--- config.mk ---
export PLATFORM = asap7
export DESIGN_NAME = fifo_write_scheduler
export DESIGN_NICKNAME = d
export VERILOG_FILES = /design/src/rtl/pipearch_common_pkg.sv /design/src/rtl/fifo_write_scheduler_rr_arbiter.sv /design/src/rtl/fifo_write_scheduler.sv
export SDC_FILE = /design/constraint.sdc
export NUM_CORES = 1
export LEC_CHECK = 0
export ABC_CLOCK_PERIOD_IN_PS = 372
export BUFFER_PORTS_ARGS = -buffer_cell BUFx2_ASAP7_75t_R
export CORE_MARGIN = 1
export CORE_UTILIZATION = 50
export CORNER = TC
export DETAILED_ROUTE_END_ITERATION = 7
export GPL_ROUTABILITY_DRIVEN = 1
export PLACE_DENSITY = 0.82
export SYNTH_ARGS = -nofsm -noshare
export SYNTH_HDL_FRONTEND = slang
export SYNTH_SLANG_ARGS = --single-unit
--- constraint.sdc ---
# times in ps, capacitances in fF
create_clock -name clk -period 372 [get_ports clk]
set_clock_uncertainty 10 [all_clocks]
set_input_delay 18.6 -clock clk [delete_from_list [all_inputs] [get_ports clk]]
set_output_delay 18.6 -clock clk [all_outputs]
set_load 5 [all_outputs]
--- src/rtl/pipearch_common_pkg.sv ---
// Shared definitions for the FIFO write-path blocks: scheduler state
// encoding, FIFO-region select codes and a small index-width helper.
package pipearch_common;

  // Scheduler lock state: IDLE has no owner, LOCKED holds one requester
  typedef enum logic [0:0] {
    ST_IDLE   = 1'b0,
    ST_LOCKED = 1'b1
  } sched_state_e;

  // Region select driven on wfifobram alongside a write
  localparam logic [1:0] FIFO_REGION_SEL  = 2'b10;
  // Region select driven when no write is issued
  localparam logic [1:0] FIFO_REGION_NONE = 2'b00;

  // Width of an index into n requesters, never narrower than one bit
  function automatic int idx_width(input int n);
    return (n > 1) ? $clog2(n) : 1;
  endfunction

endpackage

--- src/rtl/fifo_write_scheduler_rr_arbiter.sv ---
// Combinational round-robin selector. Priority starts at the requester
// right after last_winner and wraps around the requester ring.
module rr_arbiter
  import pipearch_common::*;
#(
  parameter int NUM_REQUESTERS = 4,
  parameter int IDX_W          = idx_width(NUM_REQUESTERS)
) (
  input  logic [NUM_REQUESTERS-1:0] req,
  input  logic [IDX_W-1:0]          last_winner,
  output logic [NUM_REQUESTERS-1:0] grant,
  output logic [IDX_W-1:0]          grant_idx,
  output logic                      grant_valid
);

  // slot s holds the requester index s+1 positions after the last winner
  logic [IDX_W-1:0]          slot_idx [NUM_REQUESTERS];
  logic [NUM_REQUESTERS-1:0] slot_req;

  generate
    for (genvar gi = 0; gi < NUM_REQUESTERS; gi++) begin : g_slot
      assign slot_idx[gi] = IDX_W'((int'(last_winner) + gi + 1) % NUM_REQUESTERS);
      assign slot_req[gi] = req[slot_idx[gi]];
    end
  endgenerate

  // Pick the first requesting slot in rotated priority order
  always_comb begin
    grant_valid = 1'b0;
    grant_idx   = '0;
    for (int s = 0; s < NUM_REQUESTERS; s++) begin
      if (!grant_valid && slot_req[s]) begin
        grant_valid = 1'b1;
        grant_idx   = slot_idx[s];
      end
    end
  end

  generate
    for (genvar gi = 0; gi < NUM_REQUESTERS; gi++) begin : g_grant
      assign grant[gi] = grant_valid && (grant_idx == IDX_W'(gi));
    end
  endgenerate

endmodule

--- src/rtl/fifo_write_scheduler.sv ---
// Burst-locking write scheduler: arbitrates requesters round-robin, holds
// the grant for a whole burst and forwards each accepted beat to the
// downstream FIFO write port one cycle later.
module fifo_write_scheduler
  import pipearch_common::*;
#(
  parameter int WIDTH          = 8,
  parameter int NUM_REQUESTERS = 4,
  parameter int LOG2_DEPTH     = 5
) (
  input  logic                                 clk,
  input  logic                                 reset,
  input  logic [NUM_REQUESTERS-1:0]            req_valid,
  input  logic [NUM_REQUESTERS-1:0][WIDTH-1:0] req_data,
  input  logic [NUM_REQUESTERS-1:0]            req_last,
  output logic [NUM_REQUESTERS-1:0]            req_ready,
  output logic                                 we,
  output logic [1:0]                           wfifobram,
  output logic [WIDTH-1:0]                     wdata,
  input  logic                                 almostfull,
  input  logic [LOG2_DEPTH:0]                  count,
  output logic                                 busy,
  output logic [idx_width(NUM_REQUESTERS)-1:0] grant_id,
  output logic [31:0]                          beats_written
);

  localparam int IDX_W = idx_width(NUM_REQUESTERS);
  localparam logic [IDX_W-1:0] LAST_INIT = IDX_W'(NUM_REQUESTERS - 1);

  // occupancy is informational only; almostfull carries the flow control
  logic unused_count;
  assign unused_count = ^count;

  sched_state_e              state_q, state_d;
  logic [IDX_W-1:0]          grant_q, grant_d;
  logic [NUM_REQUESTERS-1:0] grant_oh_q, grant_oh_d;
  logic [IDX_W-1:0]          last_q, last_d;
  logic                      we_q, we_d;
  logic [1:0]                wfifobram_q, wfifobram_d;
  logic [WIDTH-1:0]          wdata_q, wdata_d;
  logic [31:0]               beats_q, beats_d;

  logic [NUM_REQUESTERS-1:0] arb_grant;
  logic [IDX_W-1:0]          arb_idx;
  logic                      arb_valid;
  logic                      locked;
  logic                      accept;

  rr_arbiter #(
    .NUM_REQUESTERS (NUM_REQUESTERS),
    .IDX_W          (IDX_W)
  ) u_arb (
    .req         (req_valid),
    .last_winner (last_q),
    .grant       (arb_grant),
    .grant_idx   (arb_idx),
    .grant_valid (arb_valid)
  );

  assign locked = (state_q == ST_LOCKED);

  // only the owner sees ready, and only while downstream has room
  assign req_ready = locked ? (grant_oh_q & {NUM_REQUESTERS{!almostfull}}) : '0;

  assign accept = locked && req_valid[grant_q] && !almostfull;

  // Next-state: arbitrate in IDLE, stream beats and release on last in LOCKED
  always_comb begin
    state_d     = state_q;
    grant_d     = grant_q;
    grant_oh_d  = grant_oh_q;
    last_d      = last_q;
    we_d        = 1'b0;
    wfifobram_d = FIFO_REGION_NONE;
    wdata_d     = wdata_q;
    beats_d     = beats_q;
    case (state_q)
      ST_IDLE: begin
        if (arb_valid) begin
          state_d    = ST_LOCKED;
          grant_d    = arb_idx;
          grant_oh_d = arb_grant;
        end
      end
      ST_LOCKED: begin
        if (accept) begin
          we_d        = 1'b1;
          wfifobram_d = FIFO_REGION_SEL;
          wdata_d     = req_data[grant_q];
          beats_d     = beats_q + 32'd1;
          if (req_last[grant_q]) begin
            state_d = ST_IDLE;
            last_d  = grant_q;
          end
        end
      end
      default: state_d = ST_IDLE;
    endcase
  end

  // State and output registers; reset drops any burst in progress
  always_ff @(posedge clk) begin
    if (reset) begin
      state_q     <= ST_IDLE;
      grant_q     <= '0;
      grant_oh_q  <= '0;
      last_q      <= LAST_INIT;
      we_q        <= 1'b0;
      wfifobram_q <= FIFO_REGION_NONE;
      wdata_q     <= '0;
      beats_q     <= '0;
    end else begin
      state_q     <= state_d;
      grant_q     <= grant_d;
      grant_oh_q  <= grant_oh_d;
      last_q      <= last_d;
      we_q        <= we_d;
      wfifobram_q <= wfifobram_d;
      wdata_q     <= wdata_d;
      beats_q     <= beats_d;
    end
  end

  assign we            = we_q;
  assign wfifobram     = wfifobram_q;
  assign wdata         = wdata_q;
  assign busy          = locked;
  assign grant_id      = grant_q;
  assign beats_written = beats_q;

endmodule

==> qor.txt, run 1 <==
Final period util: 96.6%
Non-Filler Instances: 541
Crit. End Element: flop
Peak VDD IR: 2.18 mV
cell family with most CP delay: simple AND/OR/NAND/NOR gates
PD cells: 6300 nW/µm²
top post-synthesis cells by area: DFFHQNx1, OA211x2, NAND2x1
Max-slew headroom: 55.8%
share of the synthesized area in the top cell type: 33.1%
M3 Track Usage GR: 17.8%
most common cell after layout, fill and taps aside: BUFx2
Port Buffers: 91
syn_nets: 432
Num CTS Buffers: 5
M4 usage: 4.31%
min Tclk post-route: 359 ps
drt pass-1 iters: 4
Buffers & Inverters on Critical Path: 1
total track usage: 8.72%
fill count: 459
Final Hold Vio Count: 0
routed via count: 3,614
global-route wire length before repair: 1490 µm
# diodes: 0
hold_sp: req_valid[2]
most frequent CP cell: OR5x1
outcome: complete, no violations
aggregate global routing overflow: 0
RSZ-0062 raised after global routing: no
Syn Std Cell Area: 44.1 µm²
global routing's busiest layer: M3
DRC errors left: 0
CP startpoint kind: flop
grt M2 use: 17.8%
# rows: 34
IO Count: 99
crit path kind: flop to flop
vias per cell: 6.68
commonest non-fill, non-tap cells in the layout: BUFx2, INVx1, DFFHQNx1
largest net degree at the start of global routing: 36
Initial Utilization: 51.4%
Max Clock Freq: 2780 MHz
Clk pin slew, worst setup/hold paths: 50 ps
share of post-route cells with drive strength above 1: 35.9%
die width: 11.4 µm
Post-Syn Area per Cell: 0.115 µm²
Nets: 521
CP Max Fanout: 15
R2R Path End: beats_written[11]
WL/cell: 1.65 µm
reg2reg path depth: 6
area leader, netlist: DFFHQNx1
area grow syn2layout: 21.5%
P_leak: 47.6 nW
Detailed Place HPWL: 693 µm
Hold Buf Count CTS: 1
Worst Tran Pin Value: 142 ps
Yosys cell types: 28
Largest stage delay, worst path: 75 ps
max_cap viols: 0
Critical R2R Launch: beats_written[1]
setup violators final: 0
WP data arrival: 393 ps
Skew-Pair Late Insertion Delay: 63 ps
Detail Route Antenna Nets: 0
register area: 14.6 µm²
Inst Count DP: 532
critical path cell sequence: OR5x1 -> OR5x1 -> OR3x1 -> BUFx3 -> OA21x2 -> NOR3x1
worst hold path type: primary input to flop
cell count after synthesis: 383
CTS max path bufs: 2
Resized cells post-CTS: 0
Final Max Tran Viols: 0
post-synthesis sequential area ratio: 33.1%
TNS Setup: 0 ps
core area: 85.8 µm²
Worst Hold End: grant_oh_q[0]
CTS tree: done
die height: 11.4 µm
gp weighted congestion: 0.534
WHS Path Cells: 4
Required @ worst endpoint: 405 ps
FF-to-FF setup slack: 13 ps
register bit total from synthesis: 50
vias in the first global route: 3,575
die area: 130 µm²
CP max stage cell: OR3x1
CTS H-tree lvls: 2
area occupied by multi-input gates: 24.6 µm²
# Post-CTS Setup Buffers: 0
clk sinks: 50
Clk Tree Root Cell: BUFx2
final WL: 892 µm
First DRT Iteration DRCs: 82
YS warnings: 1
worst min-delay path: stages:
cell and delay (ps):
BUFx2 16, INVx1 14, AOI221x1 21, AO32x1 25
kinds of logic after synthesis:
family | after synthesis | share of synthesized area, %
compound gates | 91 | 23.4
xor+xnor | 2 | 0.727
buf+inv | 94 | 11.1
flops | 50 | 33.1
other cells | 1 | 0.0992
simple gates | 145 | 31.6
report_power, final:
| group | internal, mW | leakage [nW] | total, mW | switching [mW] |
|---|---|---|---|---|
| registers | 0.164 | 11.0 | 0.167 | 0.00301 |
| logic | 0.0306 | 35.3 | 0.0681 | 0.0375 |
| clock network | 0.0442 | 1.31 | 0.102 | 0.0578 |
per-layer routing:
layer | vias up | wire [µm]
M5 | 0 | 37
M7 | - | 0
M4 | 48 | 110
M3 | 218 | 432
M2 | 1863 | 312
M1 | 1485 | -
M6 | 0 | 0
layout make-up:
class | instances | area share (%)
Tie cell | 1 | 0.0817
Clock buffer | 6 | 1.50
Tap cell | 68 | 3.70
Sequential cell | 50 | 27.2
Multi-Input combinational cell | 238 | 45.9
Inverter | 68 | 5.55
Timing Repair Buffer | 108 | 15.2
Clock inverter | 2 | 0.789
synth_stat cells:
master,count
AND2x2,5
AND3x1,8
AO31x2,1
OAI21x1,15
OR2x2,11
OR3x1,14
AND5x1,3
AOI211x1,2
AO221x1,1
AND4x1,11
OR4x1,12
TIELOx1,1
OA21x2,3
NOR2x1,27
NAND2x1,37
BUFx3,1
XNOR2x2,2
AO21x1,24
DFFHQNx1,50
AOI221x1,2
BUFx2,25
AO32x1,5
OA211x2,32
OR5x1,9
AO22x1,1
AOI21x1,5
INVx1,68
NOR3x1,8
per-stage QoR:
stage	total power [mW]	worst slack [ps]	instance area, µm²	util, %	hold WS (ps)
floorplan	0.226	26.2	44.1	-	29.7
global route	0.346	6.12	53.6	62.5	3.44
global placement	0.242	28.8	52.3	60.9	46.3
detailed placement	0.243	26.3	52.3	60.9	47.0
CTS	0.339	13.8	53.6	62.5	2.32
finish	0.337	12.6	53.6	62.5	3.28
state kept, by name (all words and copies together), names as in the netlist:
name,cells
busy,1
beats_written,32
grant_oh_q,4
wfifobram,1
last_q,2
grant_id,2
wdata,8
worst max-delay path by stage:
stage / slack, ps / endpoint / cells after the start / start
global route: 6 / beats_written[11] / 6 / beats_written[1]
detailed placement: 26 / beats_written[11] / 6 / beats_written[1]
floorplan: 26 / beats_written[13] / 6 / beats_written[3]
CTS: 14 / beats_written[11] / 6 / beats_written[1]
global placement: 29 / beats_written[11] / 6 / beats_written[1]
finish: 13 / beats_written[11] / 6 / beats_written[1]
(Power assumes the default switching activity.)
==> inputs of run 2 (changes only) <==
--- a/config.mk
+++ b/config.mk
@@ -5,6 +5,7 @@
 export SDC_FILE = /design/constraint.sdc
 export NUM_CORES = 1
 export LEC_CHECK = 0
+export ABC_AREA = 1
 export ABC_CLOCK_PERIOD_IN_PS = 372
 export BUFFER_PORTS_ARGS = -buffer_cell BUFx2_ASAP7_75t_R
 export CORE_MARGIN = 1
@@ -12,7 +13,7 @@
 export CORNER = TC
 export DETAILED_ROUTE_END_ITERATION = 7
 export GPL_ROUTABILITY_DRIVEN = 1
-export PLACE_DENSITY = 0.82
+export PLACE_DENSITY = 0.8
 export SYNTH_ARGS = -nofsm -noshare
 export SYNTH_HDL_FRONTEND = slang
 export SYNTH_SLANG_ARGS = --single-unit
==> qor.txt, run 2 <==
WL/cell: 1.60 µm (-2.8%)
Num CTS Buffers: 5 (unchanged)
Post-synth ARST share: 0% (unchanged)
FF-to-FF setup slack: 35 ps (+22 ps)
top post-synthesis cells by area: DFFHQNx1, NOR2x1, OA21x2
area leader, netlist: DFFHQNx1
hold_sp: req_data[26]
die width: 12.2 µm (+7.1%)
Clk Tree Root Cell: BUFx2
Detail Route Antenna Nets: 0 (unchanged)
routed via count: 3,921 (+8.5%)
Critical R2R Launch: last_q[0]
Post-synth top cells: INVx1, DFFHQNx1, NOR2x1
P_leak: 54.7 nW (+15%)
Final Hold Vio Count: 0 (unchanged)
syn_nets: 507 (+17%)
IO Count: 99 (unchanged)
Initial Utilization: 51.4% (-0.077 points)
M3 Track Usage GR: 17.4% (-0.43 points)
CTS H-tree lvls: 2 (unchanged)
YS warnings: 1 (unchanged)
Nets: 603 (+16%)
commonest non-fill, non-tap cells in the layout: BUFx2, INVx1, NOR2x1, DFFHQNx1, OA21x2
share of post-route cells with drive strength above 1: 40.2% (+4.2 points)
Largest register FFs: 32 (unchanged)
Port Buffers: 91 (unchanged)
clk sinks: 50 (unchanged)
Required @ worst endpoint: 410 ps (+5 ps)
area occupied by multi-input gates: 32.1 µm² (+31%)
outcome: complete, no violations
RSZ-0062 raised after global routing: no
min Tclk post-route: 337 ps (-22.0 ps)
register area: 14.6 µm² (unchanged)
CP Max Fanout: 14 (-1)
Detailed Place HPWL: 832 µm (+20%)
vias in the first global route: 3,805 (+6.4%)
cell count after synthesis: 458 (+20%)
WP data arrival: 376 ps (-17 ps)
most common cell in the netlist: INVx1
Yosys cell types: 33 (+18%)
share of the synthesized area in the top cell type: 28.0% (-5.1 points)
overall power: 0.374 mW (+11%)
R2R Path End: grant_oh_q[2]
crit path kind: flop to flop
CTS tree: done
gp weighted congestion: 0.571 (+6.8%)
Max-slew headroom: 38.2% (-18 points)
aggregate global routing overflow: 0 (unchanged)
Syn Std Cell Area: 52.1 µm² (+18%)
worst hold path type: primary input to flop
CTS max path bufs: 2 (unchanged)
CP startpoint kind: flop
final WL: 1010 µm (+13%)
die height: 12.2 µm (+7.1%)
grt M2 use: 17.9% (+0.11 points)
fill count: 614 (+34%)
PD cells: 6100 nW/µm² (-3.1%)
max_cap viols: 0 (unchanged)
Top FF cell, synth: DFFHQNx1
largest net degree at the start of global routing: 26 (-28%)
Crit. End Element: flop
post-synthesis sequential area ratio: 28.0% (-5.1 points)
vias per cell: 6.23 (-6.7%)
TNS Setup: 0 ps (unchanged)
WHS Path Cells: 4 (unchanged)
die area: 149 µm² (+15%)
Worst Tran Pin Value: 198 ps (+56.1 ps)
Peak VDD IR: 2.20 mV (+0.90%)
Final Max Tran Viols: 0 (unchanged)
global-route wire length before repair: 1700 µm (+14%)
First DRT Iteration DRCs: 65 (-21%)
setup violators final: 0 (unchanged)
# rows: 37 (+8.8%)
area grow syn2layout: 17.7%
Final period util: 90.7% (-5.9 points)
global routing's busiest layer: M2
# diodes: 0 (unchanged)
Clk pin slew, worst setup/hold paths: 45 ps (-5 ps)
drt pass-1 iters: 4 (unchanged)
M4 usage: 4.44% (+0.13 points)
total track usage: 8.49% (-0.23 points)
Worst Hold End: wdata[2]
Post-Syn Area per Cell: 0.114 µm² (-1.3%)
Skew-Pair Late Insertion Delay: 58 ps (-4 ps)
most common cell after layout, fill and taps aside: BUFx2
core area: 101 µm² (+18%)
reg2reg path depth: 10 (+4)
DRC errors left: 0 (unchanged)
Max Clock Freq: 2960 MHz (+6.5%)
final core utilization: 60.4% (-2.0 points)
register bit total from synthesis: 50 (unchanged)
run 2: final cells by class:
type | instances | area share, %
Inverter | 80 | 6.07
Tap cell | 74 | 3.52
Tie cell | 1 | 0.0714
Clock buffer | 7 | 0.833
Multi-Input combinational cell | 309 | 52.5
Sequential cell | 50 | 23.8
Timing Repair Buffer | 107 | 13.2
Clock inverter | 1 | 0.119
run 2: worst max path at each step:
stage	startpoint	endpoint	slack [ps]	cells past startpoint
after global placement	grant_id[1]	busy	12	8
after detailed placement	grant_id[1]	busy	7	8
after floorplan	last_q[0]	grant_oh_q[2]	49	11
after global routing	last_q[0]	grant_oh_q[2]	23	10
after CTS	grant_id[1]	busy	7	8
final	last_q[0]	grant_oh_q[2]	35	10
run 2: cell families after synthesis:
family	count (synthesis)	synth area share (%)
other	1	0.0840
XOR/XNOR	3	0.924
AND/OR/NAND/NOR	190	36.6
AO/OA/AOI/OAI	116	24.2
flip-flops	50	28.0
buffers and inverters	98	10.2
run 2: where the power goes:
group	switching (mW)	total (mW)	internal (mW)	leakage [nW]
registers	0.00343	0.172	0.168	11.0
logic	0.0737	0.132	0.0580	43.1
clock network	0.0506	0.0708	0.0202	0.554
run 2: worst max-delay path, cell delays in order, from the launching register on:
cell and delay (ps):
DFFHQNx1 58, BUFx3 38, XNOR2x2 53, OAI21x1 16, NAND2x2 18, NAND3x2 25, OAI21x1 30, BUFx3 34
NOR2x1 15, NOR2x1 16, NOR2x2 11
run 2: metrics by stage:
step / worst slack, ps / std cells / cell area, µm² / hold slack, ps
final: 34.6 / 629 / 61.3 / 3.54
after global routing: 23.3 / 629 / 61.3 / 0.535
after CTS: 6.53 / 624 / 60.8 / 0.413
after detailed placement: 6.73 / 616 / 60.2 / 51.4
after global placement: 12.1 / 616 / 60.2 / 48.7
after floorplan: 49.3 / 458 / 52.1 / 44.0
run 2: timing repair:
action / CTS / global route
hold buffers: 0 / 2
hold endpoints to repair: 0 / 2
gates resized for setup: 0 / 1
setup endpoints to repair: 0 / 3
setup buffers: 0 / 3
run 2: routing by layer:
metal,wire length [µm],share of wire [%]
M7,0,0
M5,23,2.3
M3,490,49
M4,114,11
M2,380,38
M6,0,0
==> inputs of run 3 (changes only) <==
--- a/config.mk
+++ b/config.mk
@@ -8,6 +8,7 @@
 export ABC_AREA = 1
 export ABC_CLOCK_PERIOD_IN_PS = 372
 export BUFFER_PORTS_ARGS = -buffer_cell BUFx2_ASAP7_75t_R
+export CORE_ASPECT_RATIO = 0.6
 export CORE_MARGIN = 1
 export CORE_UTILIZATION = 50
 export CORNER = TC
==> qor.txt, run 3 (synthesis results as in run 2) <==
CTS H-tree lvls: 2 (unchanged)
CTS max path bufs: 2 (unchanged)
Resized cells post-CTS: 0 (unchanged)
Detail Route Antenna Nets: 0 (unchanged)
vias in the first global route: 3,764 (-1.1%)
Hold Buf Count CTS: 0 (unchanged)
TNS Setup: 0 ps (unchanged)
First DRT Iteration DRCs: 76 (+17%)
min Tclk post-route: 337 ps (-0.676 ps)
CP Max Fanout: 19 (+5)
clk sinks: 50 (unchanged)
commonest non-fill, non-tap cells in the layout: BUFx2, INVx1, NOR2x1, DFFHQNx1, OA21x2
P_leak: 53.6 nW (-1.9%)
Largest stage delay, worst path: 72 ps (+14 ps)
Largest register FFs: 32 (unchanged)
CTS tree: done
die width: 15.2 µm (+24%)
critical path cell sequence: INVx1 -> AO21x1 -> AOI21x1 -> OAI21x1 -> BUFx3 -> INVx3 -> NAND2x1 -> AND2x2 -> OR3x1
Nets: 596 (-1.2%)
# diodes: 0 (unchanged)
PD cells: 6320 nW/µm² (+3.5%)
Buffers & Inverters on Critical Path: 3 (+1)
Max-slew headroom: 36.0% (-2.3 points)
Clk pin slew, worst setup/hold paths: 26 ps (-19 ps)
aggregate global routing overflow: 0 (unchanged)
CP max stage cell: DFFHQNx1
Skew-Pair Late Insertion Delay: 58 ps (about the same)
Port Buffers: 91 (unchanged)
WP data arrival: 374 ps (-2 ps)
worst slack at placement: 35.6 ps (+28.8 ps)
WL/cell: 1.78 µm (+11%)
final WL: 1070 µm (+6.1%)
core area: 99.2 µm² (-2.2%)
Setup WS post-layout: 35.2 ps (+0.676 ps)
Initial Utilization: 52.5% (+1.1 points)
Area after DPL: 59.5 µm² (-1.2%)
total track usage: 8.82% (+0.33 points)
Crit. End Element: flop
Peak VDD IR: 2.14 mV (-2.8%)
worst hold path type: primary input to flop
cell family with most CP delay: buffers and inverters
outcome: complete, no violations
Clk Tree Root Cell: BUFx4
vias per cell: 6.65 (+6.8%)
# Post-CTS Setup Buffers: 0 (unchanged)
Final Hold Vio Count: 0 (unchanged)
Required @ worst endpoint: 409 ps (about the same)
die area: 150 µm² (+0.90%)
die height: 9.91 µm (-19%)
share of post-route cells with drive strength above 1: 39.2% (-0.99 points)
most common cell after layout, fill and taps aside: BUFx2
setup violators final: 0 (unchanged)
largest net degree at the start of global routing: 26 (unchanged)
Detailed Place HPWL: 860 µm (+3.3%)
area grow syn2layout: 15.5%
gp weighted congestion: 0.558 (-2.2%)
global-route wire length before repair: 1730 µm (+1.8%)
Num CTS Buffers: 5 (unchanged)
CP startpoint kind: flop
max_cap viols: 0 (unchanged)
RSZ-0062 raised after global routing: no
post-route cell area: 60.2 µm² (-1.9%)
Final period util: 90.5% (-0.18 points)
DRC errors left: 0 (unchanged)
IO Count: 99 (unchanged)
routed via count: 4,006 (+2.2%)
Max Clock Freq: 2970 MHz (+0.20%)
Final Max Tran Viols: 0 (unchanged)
# rows: 28 (-24%)
drt pass-1 iters: 2 (-2)
Worst Tran Pin Value: 205 ps (+7.33 ps)
crit path kind: flop to flop
[run 3: metrics by stage]
stage / cells / hold slack (ps) / total power [mW] / utilization [%]
final: 602 / 7.73 / 0.380 / 60.6
after CTS: 602 / 6.46 / 0.381 / 60.6
after global placement: 596 / 48.3 / 0.307 / 60.0
after global routing: 602 / 5.80 / 0.392 / 60.6
after detailed placement: 596 / 51.1 / 0.309 / 60.0
after floorplan: 458 / 44.0 / 0.287 / -
[run 3: layer usage]
metal,vias up,wire (µm),GRT usage (%)
M3,255,425,14.5
M1,1632,-,-
M4,49,143,4.83
M2,2070,466,22.2
M6,0,0,0
M7,-,0,0
M5,0,33,1.87
[run 3: path summary, 6_finish.rpt]
check / startpoint / to / slack, ps / cells past startpoint
max: grant_id[1] / last_q[0] / 35 / 9
min reg2reg: beats_written[5] / beats_written[5] / 50 / 1
min: req_data[28] / wdata[4] / 8 / 4
max reg2reg: grant_id[1] / last_q[0] / 35 / 9
[run 3: area by class of cell]
cell class	instances	area [µm²]
flip-flops and latches	50	14.6
inverters	80	3.70
repair buffers	100	7.42
well taps	56	1.63
fillers	534	39.0
multi-input cells	309	32.1
tie cells	1	0.0437
clock buffers	6	0.627
[run 3: worst min-delay path: stages]
cell and delay [ps]:
BUFx2 15, AO21x1 18, AO22x1 18, OA21x2 22
[run 3: power by group]
part / internal [mW] / total (mW) / switching (mW)
Combinational: 0.0558 / 0.129 / 0.0732
Clock: 0.0296 / 0.0779 / 0.0484
Sequential: 0.169 / 0.173 / 0.00444
